**config.mk**
```make
export PLATFORM = asap7
export DESIGN_NAME = seven_segment_cursor_editor_flat
export DESIGN_NICKNAME = d
export VERILOG_FILES = /design/src/rtl/seven_segment_cursor_editor_pkg.sv /design/src/rtl/seven_segment_cursor_editor_if.sv /design/src/rtl/seven_segment_cursor_editor_button_auto_repeat.sv /design/src/rtl/seven_segment_cursor_editor.sv /design/src/flat_wrapper.sv
export SDC_FILE = /design/constraint.sdc
export NUM_CORES = 1
export LEC_CHECK = 0
export BUFFER_PORTS_ARGS = -buffer_cell BUFx3_ASAP7_75t_R
export CAP_MARGIN = 30
export CORE_MARGIN = 2.5
export CORE_UTILIZATION = 40
export CORNER = TC
export DETAILED_ROUTE_END_ITERATION = 6
export SKIP_LAST_GASP = 1
export SYNTH_ARGS = -nofsm -noshare
export SYNTH_HDL_FRONTEND = slang
export SYNTH_SLANG_ARGS = --single-unit
export TNS_END_PERCENT = 20
```
**constraint.sdc**
```tcl
# times in ps, capacitances in fF
create_clock -name clock -period 436 [get_ports clock]
set_input_delay 109 -clock clock [delete_from_list [all_inputs] [get_ports clock]]
set_output_delay 109 -clock clock [all_outputs]
set_load 5 [all_outputs]
```
**src/rtl/seven_segment_cursor_editor_pkg.sv**
```systemverilog
// Shared definitions for the seven-segment cursor editor: repeat FSM states,
// blink phase encodings and the cursor index stepping helper.
package seven_segment_cursor_editor_pkg;

  typedef logic [1:0] repeat_state_t;

  localparam repeat_state_t RPT_IDLE   = 2'd0;
  localparam repeat_state_t RPT_HOLD   = 2'd1;
  localparam repeat_state_t RPT_REPEAT = 2'd2;

  localparam logic PHASE_VISIBLE = 1'b0;
  localparam logic PHASE_BLANK   = 1'b1;

  // Steps an index up or down within 0..num-1, either wrapping or saturating.
  // Limits are compared explicitly so non-power-of-two digit counts behave.
  function automatic int step_index(input int idx, input int num, input logic up,
                                    input logic wrap);
    int res;
    res = idx;
    if (up) begin
      if (idx >= num - 1) res = wrap ? 0 : num - 1;
      else                res = idx + 1;
    end else begin
      if (idx <= 0) res = wrap ? num - 1 : 0;
      else          res = idx - 1;
    end
    return res;
  endfunction

endpackage

```
**src/rtl/seven_segment_cursor_editor_if.sv**
```systemverilog
// Button/display bundle between the debouncers, the editor and the display.
interface seven_segment_cursor_editor_if #(
  parameter int NUM_DIGITS = 8
);
  localparam int CURSOR_W = $clog2(NUM_DIGITS);

  logic                  leftLevel;
  logic                  rightLevel;
  logic                  toggleLevel;
  logic                  clearAll;
  logic                  blinkEnable;
  logic [CURSOR_W-1:0]   cursor;
  logic [NUM_DIGITS-1:0] cursorOneHot;
  logic [NUM_DIGITS-1:0] pointEnable;
  logic [NUM_DIGITS-1:0] digitBlank;

  modport master (
    output leftLevel, rightLevel, toggleLevel, clearAll, blinkEnable,
    input  cursor, cursorOneHot, pointEnable, digitBlank
  );

  modport slave (
    input  leftLevel, rightLevel, toggleLevel, clearAll, blinkEnable,
    output cursor, cursorOneHot, pointEnable, digitBlank
  );
endinterface

```
**src/rtl/seven_segment_cursor_editor_button_auto_repeat.sv**
```systemverilog
// Turns a debounced button level into step pulses: one on press, then
// auto-repeat after a hold delay. The step is combinational so the consumer
// registers it on the same edge the press is first sampled.
//
// state      | meaning
// RPT_IDLE   | button released, or held since reset (waiting for a fresh press)
// RPT_HOLD   | pressed, counting the initial hold delay
// RPT_REPEAT | held past the delay, stepping every repeat period
module button_auto_repeat
  import seven_segment_cursor_editor_pkg::*;
#(
  parameter int REPEAT_DELAY  = 25_000_000,
  parameter int REPEAT_PERIOD = 5_000_000
) (
  input  logic clock,
  input  logic reset,
  input  logic level,
  output logic step
);
  localparam int CNT_MAX = (REPEAT_DELAY > REPEAT_PERIOD) ? REPEAT_DELAY : REPEAT_PERIOD;
  localparam int CNT_W   = $clog2(CNT_MAX + 1);

  repeat_state_t    state_q, state_d;
  logic [CNT_W-1:0] count_q, count_d;
  logic             prev_q;
  logic             rise;

  assign rise = level & ~prev_q;

  // Next state, hold/repeat counter and the step pulse.
  always_comb begin
    state_d = state_q;
    count_d = count_q;
    step    = 1'b0;
    if (!level) begin
      state_d = RPT_IDLE;
      count_d = '0;
    end else begin
      case (state_q)
        RPT_IDLE: begin
          if (rise) begin
            state_d = RPT_HOLD;
            count_d = '0;
            step    = 1'b1;
          end
        end
        RPT_HOLD: begin
          if (count_q == CNT_W'(REPEAT_DELAY - 1)) begin
            state_d = RPT_REPEAT;
            count_d = '0;
            step    = 1'b1;
          end else begin
            count_d = count_q + CNT_W'(1);
          end
        end
        RPT_REPEAT: begin
          if (count_q == CNT_W'(REPEAT_PERIOD - 1)) begin
            count_d = '0;
            step    = 1'b1;
          end else begin
            count_d = count_q + CNT_W'(1);
          end
        end
        default: begin
          state_d = RPT_IDLE;
          count_d = '0;
        end
      endcase
    end
  end

  // State registers; prev level tracks the input during reset so a held button gives no step.
  always_ff @(posedge clock) begin
    if (reset) begin
      state_q <= RPT_IDLE;
      count_q <= '0;
      prev_q  <= level;
    end else begin
      state_q <= state_d;
      count_q <= count_d;
      prev_q  <= level;
    end
  end
endmodule

```
**src/rtl/seven_segment_cursor_editor.sv**
```systemverilog
// Cursor / decimal-point editor for an N-digit seven-segment display with
// auto-repeat on left/right, wrap or saturate, clear-all and cursor blink.
module seven_segment_cursor_editor
  import seven_segment_cursor_editor_pkg::*;
#(
  parameter int NUM_DIGITS    = 8,
  parameter int REPEAT_DELAY  = 25_000_000,
  parameter int REPEAT_PERIOD = 5_000_000,
  parameter int BLINK_HALF    = 12_500_000,
  parameter int WRAP          = 1
) (
  input logic                         clock,
  input logic                         reset,
  seven_segment_cursor_editor_if.slave bus
);
  localparam int CURSOR_W = $clog2(NUM_DIGITS);
  localparam int BLINK_W  = $clog2(BLINK_HALF + 1);

  logic                  left_step, right_step;
  logic                  prev_toggle_q, toggle_rise;
  logic [CURSOR_W-1:0]   cursor_q, cursor_d;
  logic [NUM_DIGITS-1:0] onehot_q, onehot_d;
  logic [NUM_DIGITS-1:0] point_q, point_d;
  logic [NUM_DIGITS-1:0] blank_q, blank_d;
  logic [BLINK_W-1:0]    blink_cnt_q, blink_cnt_d;
  logic                  phase_q, phase_d;

  button_auto_repeat #(.REPEAT_DELAY(REPEAT_DELAY), .REPEAT_PERIOD(REPEAT_PERIOD)) u_left (
    .clock(clock), .reset(reset), .level(bus.leftLevel), .step(left_step)
  );

  button_auto_repeat #(.REPEAT_DELAY(REPEAT_DELAY), .REPEAT_PERIOD(REPEAT_PERIOD)) u_right (
    .clock(clock), .reset(reset), .level(bus.rightLevel), .step(right_step)
  );

  assign toggle_rise = bus.toggleLevel & ~prev_toggle_q;

  // Cursor move (left wins), point mask edit on the pre-move cursor, blink timing.
  always_comb begin
    cursor_d = cursor_q;
    if (left_step)
      cursor_d = CURSOR_W'(step_index(int'(cursor_q), NUM_DIGITS, 1'b1, WRAP != 0));
    else if (right_step)
      cursor_d = CURSOR_W'(step_index(int'(cursor_q), NUM_DIGITS, 1'b0, WRAP != 0));
    onehot_d = {{(NUM_DIGITS-1){1'b0}}, 1'b1} << cursor_d;

    point_d = point_q;
    if (bus.clearAll)     point_d = '0;
    else if (toggle_rise) point_d = point_q ^ onehot_q;

    blink_cnt_d = blink_cnt_q;
    phase_d     = phase_q;
    if (cursor_d != cursor_q) begin
      blink_cnt_d = '0;
      phase_d     = PHASE_VISIBLE;
    end else if (blink_cnt_q == BLINK_W'(BLINK_HALF - 1)) begin
      blink_cnt_d = '0;
      phase_d     = ~phase_q;
    end else begin
      blink_cnt_d = blink_cnt_q + BLINK_W'(1);
    end

    blank_d = (bus.blinkEnable && phase_d == PHASE_BLANK) ? onehot_d : '0;
  end

  // Output and timing registers.
  always_ff @(posedge clock) begin
    if (reset) begin
      cursor_q      <= '0;
      onehot_q      <= {{(NUM_DIGITS-1){1'b0}}, 1'b1};
      point_q       <= '0;
      blank_q       <= '0;
      blink_cnt_q   <= '0;
      phase_q       <= PHASE_VISIBLE;
      prev_toggle_q <= bus.toggleLevel;
    end else begin
      cursor_q      <= cursor_d;
      onehot_q      <= onehot_d;
      point_q       <= point_d;
      blank_q       <= blank_d;
      blink_cnt_q   <= blink_cnt_d;
      phase_q       <= phase_d;
      prev_toggle_q <= bus.toggleLevel;
    end
  end

  assign bus.cursor       = cursor_q;
  assign bus.cursorOneHot = onehot_q;
  assign bus.pointEnable  = point_q;
  assign bus.digitBlank   = blank_q;
endmodule

```
**src/flat_wrapper.sv**
```systemverilog
// flat-port wrapper written by rule: the top's interface ports become plain ports
module seven_segment_cursor_editor_flat import seven_segment_cursor_editor_pkg::*;
#(
  parameter int NUM_DIGITS    = 8,
  parameter int REPEAT_DELAY  = 25_000_000,
  parameter int REPEAT_PERIOD = 5_000_000,
  parameter int BLINK_HALF    = 12_500_000,
  parameter int WRAP          = 1
)
  (clock, reset, bus_leftLevel, bus_rightLevel, bus_toggleLevel, bus_clearAll, bus_blinkEnable, bus_cursor, bus_cursorOneHot, bus_pointEnable, bus_digitBlank);
  seven_segment_cursor_editor_if #(.NUM_DIGITS(NUM_DIGITS)) bus_i ();
  input logic clock;
  input logic reset;
  input wire logic [$bits(bus_i.leftLevel)-1:0] bus_leftLevel;
  input wire logic [$bits(bus_i.rightLevel)-1:0] bus_rightLevel;
  input wire logic [$bits(bus_i.toggleLevel)-1:0] bus_toggleLevel;
  input wire logic [$bits(bus_i.clearAll)-1:0] bus_clearAll;
  input wire logic [$bits(bus_i.blinkEnable)-1:0] bus_blinkEnable;
  output wire logic [$bits(bus_i.cursor)-1:0] bus_cursor;
  output wire logic [$bits(bus_i.cursorOneHot)-1:0] bus_cursorOneHot;
  output wire logic [$bits(bus_i.pointEnable)-1:0] bus_pointEnable;
  output wire logic [$bits(bus_i.digitBlank)-1:0] bus_digitBlank;
  assign bus_i.leftLevel = bus_leftLevel;
  assign bus_i.rightLevel = bus_rightLevel;
  assign bus_i.toggleLevel = bus_toggleLevel;
  assign bus_i.clearAll = bus_clearAll;
  assign bus_i.blinkEnable = bus_blinkEnable;
  assign bus_cursor = bus_i.cursor;
  assign bus_cursorOneHot = bus_i.cursorOneHot;
  assign bus_pointEnable = bus_i.pointEnable;
  assign bus_digitBlank = bus_i.digitBlank;
  seven_segment_cursor_editor #(.NUM_DIGITS(NUM_DIGITS), .REPEAT_DELAY(REPEAT_DELAY), .REPEAT_PERIOD(REPEAT_PERIOD), .BLINK_HALF(BLINK_HALF), .WRAP(WRAP)) u_core (.clock(clock), .reset(reset), .bus(bus_i));
endmodule
```
### After elaboration in Yosys (flattened, before gate mapping)

Index checks and enable logic that the tools add are counted.

| operators by class | value |
|---|---|
| $lt $le $gt $ge | 2 |
| $add $sub $neg | 5 |
| shift operators | 1 |
| multiplexer cells | 30 |
| bitwise logic cells | 13 |
| reductions and logical operators | 10 |
| equality and inequality tests | 14 |

Operators with widths:

| cell | number |
|---|---|
| $mux 25 | 6 |
| $pmux 25 s3 | 2 |
| $add 25x1->25 const B | 2 |
| $eq 25x23->1 const B | 2 |
| $eq 25x25->1 const B | 2 |
| $add 24x1->24 const B | 1 |
| $eq 24x24->1 const B | 1 |
| $mux 3 | 4 |
| $pmux 2 s3 | 2 |
| $mux 1 | 10 |
| $not 1->1 | 9 |
| $mux 2 | 4 |
| $ne 2x2->1 const B | 4 |
| $reduce_or 2->1 | 4 |
| $shl 1x3->8 const A | 1 |
| $xor 8x8->8 | 1 |
| $pmux 1 s3 | 2 |
| $reduce_and 3->1 | 2 |
| $eq 2x1->1 const B | 2 |
| $eq 2x2->1 const B | 2 |
| $logic_not 2->1 | 2 |
| $add 3x1->3 const B | 1 |
| $and 1x1->1 | 3 |
| $ge 3x3->1 const B | 1 |
| 5 further kinds | 5 |

| word-level totals | value |
|---|---|
| register bits | 109 |
| output and inout bits | 27 |
| logic and storage cells | 88 |
| input bits | 7 |

### Longest topological paths before layout

Gate-level depths: netlist of the first run.

| logic depth | value |
|---|---|
| word-level depth | 12 |
| gate-level depth with buffers | 10 |
| gate-level depth less buffers | 8 |

### By module

A second synthesis of the first run with hierarchy kept.

| second synthesis, totals | value |
|---|---|
| cell total of the unflattened synthesis | 583 |
| area total of the unflattened synthesis | 74.810 um2 |

By module, submodules not included:

| module | cells each | area an instance (um2) | times used |
|---|---|---|---|
| button_auto_repeat | 170 | 21.156 | 2 |
| seven_segment_cursor_editor | 243 | 32.499 | 1 |

### Least setup slack after synthesis of the first run

Ideal clock, no wire load.

| path | value |
|---|---|
| path kind | input -> register |
| from | input port bus_leftLevel |
| to | register u_core.u_left.count_q[22] |
| stages | 9 |
| arrival | 417.3 ps |
| slack | -1.4 ps |
| cell sequence | NAND2x1 -> AO21x2 -> OR4x1 -> OR5x1 -> BUFx6f -> OR5x1 -> OR3x1 -> NAND2x1 -> AND3x2 |

| on the way | value |
|---|---|
| word-level cells in the longest chain between the ends | 2 |
| elaborated cells between the ends (all ways) | 4 |

RTL lines:

| item | line | RTL |
|---|---|---|
| start, declared | flat_wrapper.sv:14 | `input wire logic [$bits(bus_i.leftLevel)-1:0] bus_leftLevel;` |
| $and 1x1->1 or $not 1->1 (tied branches) | -- |  |
| $ne 2x2->1 (no source line) or $reduce_or 2->1 (tied branches) | -- |  |
| end signal, assigned | seven_segment_cursor_editor_button_auto_repeat.sv:80 | `count_q <= count_d;` |
| end, declared | seven_segment_cursor_editor_button_auto_repeat.sv:24 | `logic [CNT_W-1:0] count_q, count_d;` |

Several ways; a longest one is shown, not always the timed one.
A chain may end at the register's enable or synchronous reset.

### Worst setup path after layout of the first run

| path | value |
|---|---|
| from | register u_core.u_left.count_q[1] |
| to | register u_core.u_left.count_q[19] |

| on the way | value |
|---|---|
| word-level cells in the longest chain between the ends | 3 |
| elaborated cells between the ends (all ways) | 6 |

RTL lines:

| item | line | RTL |
|---|---|---|
| $add 25x1->25, or another cell as far along | seven_segment_cursor_editor_button_auto_repeat.sv:53, seven_segment_cursor_editor_button_auto_repeat.sv:61 |  |
| $mux 25, on equally long branches | seven_segment_cursor_editor_button_auto_repeat.sv:57, seven_segment_cursor_editor_button_auto_repeat.sv:48 |  |
| $pmux 25 s3 (*) | seven_segment_cursor_editor_button_auto_repeat.sv:39 | `case (state_q)` |

Every way passes the cells marked *; elsewhere a longest branch is shown, timed or not.

==> run metrics, run 1 <==
unique cell type count in the Yosys netlist 30; FF-to-FF path depth 9; Starting Density 0.4134; CP most frequent cell OR3x1; CTS root buffer BUFx4; Final Cell Area 78.91 um^2; Max stage delay on crit path 73 ps; leakage 72.29 nW; Mapped Cells 541; vias per inst 6.536; # IOs 34; Core Area 172.2 um^2; largest net degree at the start of global routing 26; Rows 48; Inserted Clock Buffers 9; Worst-path clk slew 31 ps; Die Footprint 336.3 um^2; number of max-cap violations 0; DR WL M3 532 um; Hold EP u_core.prev_toggle_q$_DFF_P_; maximum clock insertion buffer count 2; CTS tree built; post-synthesis sequential area ratio 0.4466; NumNets Final 591; Seq cells post-synth 109; most common cell after layout, fill and taps aside DFFHQNx1; first-pass GRT wire length 1957 um; Simple-Gate Fraction of Synth Area 0.3923; Post-CTS Setup Bufs 0; Slew headroom 0.5824; CP Max Fanout 8; die height 18.34 um; YS warnings 1; Max Transition Viols Final 0; DRC 0; crit path kind reg2reg; XOR/XNOR Fraction of Synth Area 0.04528; Critical R2R Launch u_core.u_left.count_q[1]$_SDFFE_PP0P_; port bufs 33; post-CTS resize count 0; Layout area overhead 10.88%; wl on M2 556 um; Syn Std Cell Area 71.17 um^2; CTS Sinks 109; ANT nets after route 0; hold-fix buffers at CTS 0; Finish-stage setup viols 0; Clock Skews 5.060 ps; CP required 490 ps; worst flop-to-flop path endpoint u_core.u_left.count_q[19]$_SDFFE_PP0P_; Final TNS setup 0 ps; crit path time final 404.3 ps; antenna cells 0; GRT Total Usage 0.04231; TritonRoute pass-1 iters 4; routability cong. 0.5316; number of global-route vias before repair 4224; Worst R2R Setup Slack 32 ps; syn_area_per_cell 0.1315 um^2; final worst path period share 0.9272; Adder-Cell Fraction of Synth Area 0; DR WL M4 50 um; compound-gate portion of the synthesized area 0.07109; most frequent cells in the layout 109 x DFFHQNx1, 99 x AND3x1, 51 x INVx1; largest family of logic cells by synthesized area simple AND/OR/NAND/NOR gates; Power Dens Cells 6462 mW/mm^2; Syn Nets 548; DR iter-0 viols 71; Max IR drop VDD 2.029 mV; status finished, final reports clean; cell count of the worst hold path 1; CP Capture Type flip-flop; number of H-tree levels 3; CP startpoint u_core.u_left.count_q[1]$_SDFFE_PP0P_; crit path DAT 458 ps; Die W 18.34 um; Cell Chain, Critical Path OR3x1 > AO21x2 > OR4x1 > OR5x1 > BUFx3 > OR3x1 > OR3x1 > NAND2x1 > AND3x1; HPWL Detailed 854.6 um; DP Area 76.87 um^2; Routed WL 1159 um; insertion delay to the later sink of the worst-skew pair 68 ps; grt total ovfl 0; worst hold slack 37.90 ps; critical path launch point type flip-flop; Final Hold Fails 0; DR vias 4477; fraction of layout cells with a size suffix above 1 0.2411; Tightest Pin Transition 133.6 ps; worst hold path type in2reg; unrepaired setup endpoints after global routing false; Max Fclk 2.474 GHz; critical path's slowest cell DFFHQNx1; utilization after layout 0.4583; average routed wire per standard cell 1.692 um; HP Start bus_toggleLevel
-- per-stage QoR --
step / worst slack, ps / power (mW) / instances
floorplan: 0.2651 / 0.3457 / 541
global placement: 12.01 / 0.3541 / 669
detailed placement: 10.66 / 0.3544 / 669
CTS: 33.00 / 0.5137 / 685
global route: 21.68 / 0.5233 / 685
finish: 31.72 / 0.5099 / 685
-- where the power goes --
part	switching, mW	internal (mW)
registers	0.00376	0.298
clock network	0.0997	0.0693
logic	0.0227	0.0161
-- state kept, by name, indices dropped and copies added, names as in the netlist --
register and flops:
u_core.phase_q 1, u_core.bus.pointEnable 8, u_core.bus.cursorOneHot 8, u_core.u_left.state_q 2, u_core.u_right.prev_q 1, u_core.prev_toggle_q 1
u_core.u_right.count_q 25, u_core.u_left.count_q 25, u_core.bus.digitBlank 8, u_core.blink_cnt_q 24, u_core.u_right.state_q 2, u_core.u_left.prev_q 1
u_core.bus.cursor 3
-- worst max-delay path, delay by kind of cell, from the launching register on --
| family | cells | cell delay [ps] |
|---|---|---|
| AND/OR/NAND/NOR | 7 | 258 |
| flip-flops | 1 | 73 |
| AO/OA/AOI/OAI | 1 | 30 |
| buffers and inverters | 1 | 29 |
-- area by class of cell --
type	instances	area, um^2
fill	851	93.25
sequential	109	31.78
inverter	51	2.231
multi-input combinational	369	36.20
clock buffer	12	1.502
tap	96	2.799
timing repair buffer	44	3.849
clock inverter	4	0.5395
-- worst max-delay path by stage --
stage,slack [ps],endpoint
after floorplan,0.3,u_core.u_left.count_q[22]$_SDFFE_PP0P_
after global placement,12,u_core.u_left.count_q[17]$_SDFFE_PP0P_
after detailed placement,11,u_core.u_left.count_q[17]$_SDFFE_PP0P_
after CTS,33,u_core.u_left.count_q[17]$_SDFFE_PP0P_
after global routing,22,u_core.u_left.count_q[19]$_SDFFE_PP0P_
final,32,u_core.u_left.count_q[19]$_SDFFE_PP0P_
-- logic make-up (layout without fill, tap and decap cells) --
group / after synthesis / in the layout
compound gates: 43 / 43
xor+xnor: 20 / 20
buf+inv: 63 / 111
flops: 109 / 109
simple gates: 306 / 306
-- cells in the mapped netlist --
| library cell | number | area share |
|---|---|---|
| BUFx2 | 11 | 0.011 |
| XOR2x2 | 14 | 0.032 |
| AND2x4 | 1 | 0.0020 |
| AND4x1 | 15 | 0.022 |
| NOR2x1 | 15 | 0.018 |
| AND3x1 | 99 | 0.12 |
| XNOR2x1 | 1 | 0.0025 |
| AO21x2 | 1 | 0.0014 |
| DFFHQNx1 | 109 | 0.45 |
| AND3x2 | 1 | 0.0014 |
| OR2x2 | 23 | 0.028 |
| INVx1 | 51 | 0.031 |
| OR5x1 | 3 | 0.0049 |
| NOR3x1 | 5 | 0.011 |
| OA31x2 | 1 | 0.0031 |
| XNOR2x2 | 5 | 0.011 |
| OA21x2 | 5 | 0.0072 |
| NAND2x1 | 49 | 0.060 |
| OAI21x1 | 21 | 0.034 |
| OR4x1 | 13 | 0.019 |
| AO21x1 | 8 | 0.0098 |
| NAND3x1 | 1 | 0.0023 |
| AOI221x1 | 1 | 0.0029 |
| AO221x1 | 2 | 0.0041 |
| BUFx6f | 1 | 0.0020 |
| AO211x2 | 1 | 0.0033 |
| OR3x1 | 49 | 0.060 |
| AND5x1 | 5 | 0.0082 |
| AND2x2 | 27 | 0.033 |
| OA211x2 | 3 | 0.0049 |
-- per-layer routing --
| layer | GRT usage | vias to the layer above | share of wire |
|---|---|---|---|
| M1 | - | 1936 | - |
| M2 | 0.1042 | 2403 | 0.48 |
| M3 | 0.07655 | 116 | 0.46 |
| M4 | 0.01618 | 22 | 0.043 |
| M5 | 0.009193 | 0 | 0.016 |
| M6 | 0 | 0 | 0 |
| M7 | 0 | - | 0 |
(Power assumes the default switching activity.)
==> inputs of run 2 (changes only) <==
Settings changed: PLACE_DENSITY set to 0.71.
==> run 2 against run 1 <==
- total power grew 0.75%
- critical path depth shrank 1
- clock-buffer cell count stayed put
- hold slack improved by 1.1 ps
- flip-flop and latch count did not move
- first-iteration DRC count rose by 41%
- cell count down 0.15%
- combinational power decreased by 1%
- clock skew barely moved
- register-to-register slack hardly changed
- non-clock buffer count fell by 1
- sequential power about the same
==> run metrics, run 2 (synthesis results as in run 1) <==
status finished, final reports clean; vias per inst 6.575 (+0.59%); Critical R2R Launch u_core.blink_cnt_q[0]$_SDFF_PP0_; leakage 72.46 nW (+0.23%); Final TNS setup 0 ps (unchanged); DRC 0 (unchanged); CP startpoint u_core.blink_cnt_q[0]$_SDFF_PP0_; final worst path period share 0.9260 (-0.001280); crit path kind reg2reg; hold-fix buffers at CTS 0 (unchanged); Post-Layout Cell Count 684 (-0.15%); HP Start bus_toggleLevel; Tightest Pin Transition 130.0 ps (-3.573 ps); insertion delay to the later sink of the worst-skew pair 68 ps (about the same); most frequent cells in the layout 109 x DFFHQNx1, 99 x AND3x1, 51 x INVx1; Rows 48 (unchanged); Starting Density 0.4134 (unchanged); CP Max Fanout 6 (-2); HPWL Detailed 870.4 um (+1.8%); critical path launch point type flip-flop; Post-CTS Setup Bufs 0 (unchanged); Routed WL 1134 um (-2.2%); Worst-path clk slew 31 ps (about the same); crit path time final 403.7 ps (-0.5580 ps); Layout area overhead 10.74%; routability cong. 0.5077 (-4.5%); antenna cells 0 (unchanged); Slew headroom 0.5936 (+0.01117); CP Capture Type flip-flop; average routed wire per standard cell 1.658 um (-2.0%); # IOs 34 (unchanged); most common cell after layout, fill and taps aside DFFHQNx1; biggest regs u_core.u_left.count_q (25), u_core.u_right.count_q (25), u_core.blink_cnt_q (24); Inserted Clock Buffers 9 (unchanged); CTS root buffer BUFx4; largest net degree at the start of global routing 26 (unchanged); DR iter-0 viols 100 (+41%); Max IR drop VDD 2.138 mV (+5.4%); Placed Instances 668 (-0.15%); TritonRoute pass-1 iters 4 (unchanged); CTS tree built; fraction of layout cells with a size suffix above 1 0.2398 (-0.001291); maximum clock insertion buffer count 2 (unchanged); CP required 491 ps (about the same); NumNets Final 590 (-0.17%); first-pass GRT wire length 1908 um (-2.5%); unrepaired setup endpoints after global routing false; post-CTS resize count 0 (unchanged); Finish-stage setup viols 0 (unchanged); number of global-route vias before repair 4327 (+2.4%); Die Footprint 336.3 um^2 (unchanged); Core Area 172.2 um^2 (unchanged); number of max-cap violations 0 (unchanged); worst hold path type in2reg; Power Dens Cells 6519 mW/mm^2 (+0.88%); Final Cell Area 78.80 um^2 (-0.13%); DP Area 76.84 um^2 (about the same); Max Fclk 2.477 GHz (+0.14%); grt total ovfl 0 (unchanged); DR vias 4497 (+0.45%); ANT nets after route 0 (unchanged); CTS Sinks 109 (unchanged); port bufs 33 (unchanged); crit path DAT 459 ps (about the same); GRT Total Usage 0.04111 (-0.001197); number of H-tree levels 3 (unchanged); die height 18.34 um (unchanged); Max Transition Viols Final 0 (unchanged); Final Hold Fails 0 (unchanged); Clock Skews 5.072 ps (+0.01199 ps); Die W 18.34 um (unchanged)
-- run 2: changes by cell type in the layout (fill, tap and decap cells not counted), sizes merged --
cell / before / now
INV: 54 / 55
BUF: 56 / 55
CKINVDC: 1 / 0
-- run 2: worst paths after layout --
check	endpoint	cells past startpoint	slack [ps]
setup reg to reg	u_core.blink_cnt_q[21]$_SDFF_PP0_	8	32
setup / recovery	u_core.blink_cnt_q[21]$_SDFF_PP0_	8	32
hold / removal	u_core.prev_toggle_q$_DFF_P_	1	39
hold reg to reg	u_core.u_left.count_q[19]$_SDFFE_PP0P_	2	65
-- run 2: layout make-up --
cell class | instances | area [um^2]
clock buffer | 12 | 1.531
clock inverter | 4 | 0.4374
fill | 824 | 93.36
inverter | 51 | 2.231
multi-input combinational | 369 | 36.20
sequential | 109 | 31.78
tap | 96 | 2.799
timing repair buffer | 43 | 3.820
-- run 2: metrics by stage --
step	total power, mW	hold slack (ps)	utilization	setup slack (ps)
finish	0.5137	39.02	0.4577	32.28
global route	0.5285	33.18	0.4577	16.83
CTS	0.5178	36.55	0.4577	32.62
detailed placement	0.3544	65.36	0.4463	8.079
global placement	0.3538	65.46	0.4463	10.21
floorplan	0.3457	62.96	-	0.2651
-- run 2: routing by layer --
| layer | track usage | wire (um) | part of all wire |
|---|---|---|---|
| M2 | 0.09887 | 531 | 0.47 |
| M5 | 0.01108 | 25 | 0.022 |
| M4 | 0.01550 | 59 | 0.052 |
| M7 | 0 | 0 | 0 |
| M3 | 0.07507 | 517 | 0.46 |
| M6 | 0 | 0 | 0 |
-- run 2: critical path, cell delays in order (launching register included) --
cell      delay, ps
DFFHQNx1         72
OR5x1            61
OR3x1            49
OR4x1            46
OR4x1            54
OR3x1            42
OR2x2            29
NAND2x1          11
AND3x1           26
-- run 2: power by group --
| group | leakage, nW | internal, mW | switching (mW) |
|---|---|---|---|
| Combinational | 46.0 | 0.0162 | 0.0223 |
| Sequential | 23.9 | 0.298 | 0.00404 |
| Clock | 2.56 | 0.0725 | 0.100 |
| Total | 72.5 | 0.387 | 0.127 |
==> inputs of run 3 (changes only) <==
Settings changed: BUFFER_PORTS_ARGS -buffer_cell BUFx3_ASAP7_75t_R to -buffer_cell BUFx2_ASAP7_75t_R.
==> run 3 against run 2 <==
- clock power rose by 14%
- global-route usage is essentially flat
- first-iteration DRC count is 32% lower
- maximum frequency shrank 0.85%
- critical path depth unchanged
- critical path type unchanged
- cell count stayed put
- worst setup slack got worse by 3.4 ps
==> run metrics, run 3 (synthesis results as in run 1) <==
status finished, final reports clean; Rows 48 (unchanged); DR WL M3 524 um (+1.4%); Max IR drop VDD 2.860 mV (+34%); Cell Chain, Critical Path OR5x1 > OR3x1 > OR4x1 > OR4x1 > OR3x1 > OR2x2 > NAND2x1 > AND3x1; post-CTS resize count 0 (unchanged); DR WL M4 59 um (unchanged); average routed wire per standard cell 1.662 um (+0.26%); CTS tree built; worst hold path type in2reg; Inserted Clock Buffers 9 (unchanged); Starting Density 0.4134 (unchanged); hold-fix buffers at CTS 0 (unchanged); total power 0.5379 mW (+4.7%); DP Area 76.30 um^2 (-0.70%); Worst R2R Setup Slack 29 ps (-3 ps); Worst Path Buf+Inv 0 (unchanged); CP required 492 ps (about the same); Pint 0.4146 mW (+7.2%); insertion delay to the later sink of the worst-skew pair 68 ps (about the same); worst hold slack 41.17 ps (+2.152 ps); routability cong. 0.5127 (+0.98%); Setup crit end u_core.blink_cnt_q[21]$_SDFF_PP0_; Switch Pwr 0.1232 mW (-2.8%); DR vias 4478 (-0.42%); largest net degree at the start of global routing 26 (unchanged); combinational power share 0.069 (-0.006); vias per inst 6.547 (-0.42%); crit path kind reg2reg; number of global-route vias before repair 4280 (-1.1%); grt total ovfl 0 (unchanged); TritonRoute pass-1 iters 4 (unchanged); fraction of layout cells with a size suffix above 1 0.2398 (unchanged); CTS root buffer BUFx4; CP Max Fanout 6 (unchanged); CP Capture Type flip-flop; number of H-tree levels 3 (unchanged); Max Transition Viols Final 0 (unchanged); port bufs 33 (unchanged); CP startpoint u_core.blink_cnt_q[0]$_SDFF_PP0_; most common cell after layout, fill and taps aside DFFHQNx1; first-pass GRT wire length 1918 um (+0.52%); Post-Place Setup Slack 11.01 ps (+2.928 ps); Post-CTS Setup Bufs 0 (unchanged); GRT Total Usage 0.04159 (+0.0004802); DRC 0 (unchanged); Critical R2R Launch u_core.blink_cnt_q[0]$_SDFF_PP0_; Die Footprint 336.3 um^2 (unchanged); biggest regs u_core.u_left.count_q (25), u_core.u_right.count_q (25), u_core.blink_cnt_q (24); worst flop-to-flop path endpoint u_core.blink_cnt_q[21]$_SDFF_PP0_; critical path's slowest cell DFFHQNx1; wl on M2 524 um (-1.3%); critical path launch point type flip-flop; crit path DAT 463 ps (+4 ps); sequential share of power 0.562 (-0.026); Final TNS setup 0 ps (unchanged); DR iter-0 viols 68 (-32%); # IOs 34 (unchanged); Routed WL 1137 um (+0.26%); Clock Skews 5.399 ps (+0.3275 ps); Tightest Pin Transition 134.2 ps (+4.166 ps); min setup slack post-route 28.84 ps (-3.446 ps); switching share of total power 0.2291 (-0.01765); Layout area overhead 10.55%; antenna cells 0 (unchanged); Finish-stage setup viols 0 (unchanged); utilization after layout 0.4570 (-0.0007630); FF-to-FF path depth 8 (unchanged); Clk pwr share 0.369 (+0.033); Core Area 172.2 um^2 (unchanged); Placed Instances 668 (unchanged); final worst path period share 0.9339 (+0.007904); CTS Sinks 109 (unchanged); Final Cell Area 78.67 um^2 (-0.17%); HPWL Detailed 859 um (-1.3%); Post-Layout Cell Count 684 (unchanged); number of max-cap violations 0 (unchanged); CP top delay family simple AND/OR/NAND/NOR gates; Max Fclk 2.456 GHz (-0.85%); leakage 71.12 nW (-1.8%); Final Hold Fails 0 (unchanged); Slew headroom 0.5806 (-0.01302); Power Dens Cells 6836 mW/mm^2 (+4.9%); most frequent cells in the layout 109 x DFFHQNx1, 99 x AND3x1, 51 x INVx1; NumNets Final 590 (unchanged); Worst-path clk slew 32 ps (about the same); maximum clock insertion buffer count 2 (unchanged); Die W 18.34 um (unchanged); WP depth 8 (unchanged); ANT nets after route 0 (unchanged); unrepaired setup endpoints after global routing false; die height 18.34 um (unchanged); Max stage delay on crit path 73 ps (about the same); crit path time final 407.2 ps (+3.446 ps)
## run 3: power by group through the flow
| stage | Clock (mW) | Sequential, mW | Combinational [mW] |
|---|---|---|---|
| after detailed placement | 0 | 0.316 | 0.0374 |
| after CTS | 0.201 | 0.302 | 0.0375 |
| after global routing | 0.210 | 0.303 | 0.0391 |
| after global placement | 0 | 0.315 | 0.0369 |
| after floorplan | 0 | 0.315 | 0.0306 |
| final | 0.198 | 0.302 | 0.0371 |
## run 3: area by class of cell
type | count | area (um^2)
fillers | 837 | 93.49
repair buffers | 43 | 3.281
multi-input cells | 369 | 36.20
clock buffers | 14 | 2.187
well taps | 96 | 2.799
inverters | 51 | 2.231
clock inverters | 2 | 0.1895
flip-flops and latches | 109 | 31.78
## run 3: worst reg2reg max path, stage delays in order (launching register included)
cell and delay (ps):
DFFHQNx1 73, OR5x1 63, OR3x1 50, OR4x1 46, OR4x1 55, OR3x1 42
OR2x2 29, NAND2x1 11, AND3x1 25
## run 3: worst min-delay path by stage
stage	startpoint	to	slack [ps]	cells after the start
2_1_floorplan	u_core.u_left.count_q[19]$_SDFFE_PP0P_	u_core.u_left.count_q[19]$_SDFFE_PP0P_	63	2
3_3_place_gp	u_core.blink_cnt_q[4]$_SDFF_PP0_	u_core.blink_cnt_q[4]$_SDFF_PP0_	65	2
3_5_place_dp	u_core.u_left.count_q[19]$_SDFFE_PP0P_	u_core.u_left.count_q[19]$_SDFFE_PP0P_	64	2
4_1_cts	bus_toggleLevel	u_core.prev_toggle_q$_DFF_P_	38	1
5_1_grt	bus_toggleLevel	u_core.prev_toggle_q$_DFF_P_	34	1
6_report	bus_toggleLevel	u_core.prev_toggle_q$_DFF_P_	41	1
## run 3: metal layers
metal / vias up / global-route usage / share of wire
M1: 1935 / - / -
M2: 2391 / 0.09674 / 0.46
M3: 136 / 0.07734 / 0.46
M4: 16 / 0.01745 / 0.052
M5: 0 / 0.01131 / 0.026
M6: 0 / 0 / 0
M7: - / 0 / 0
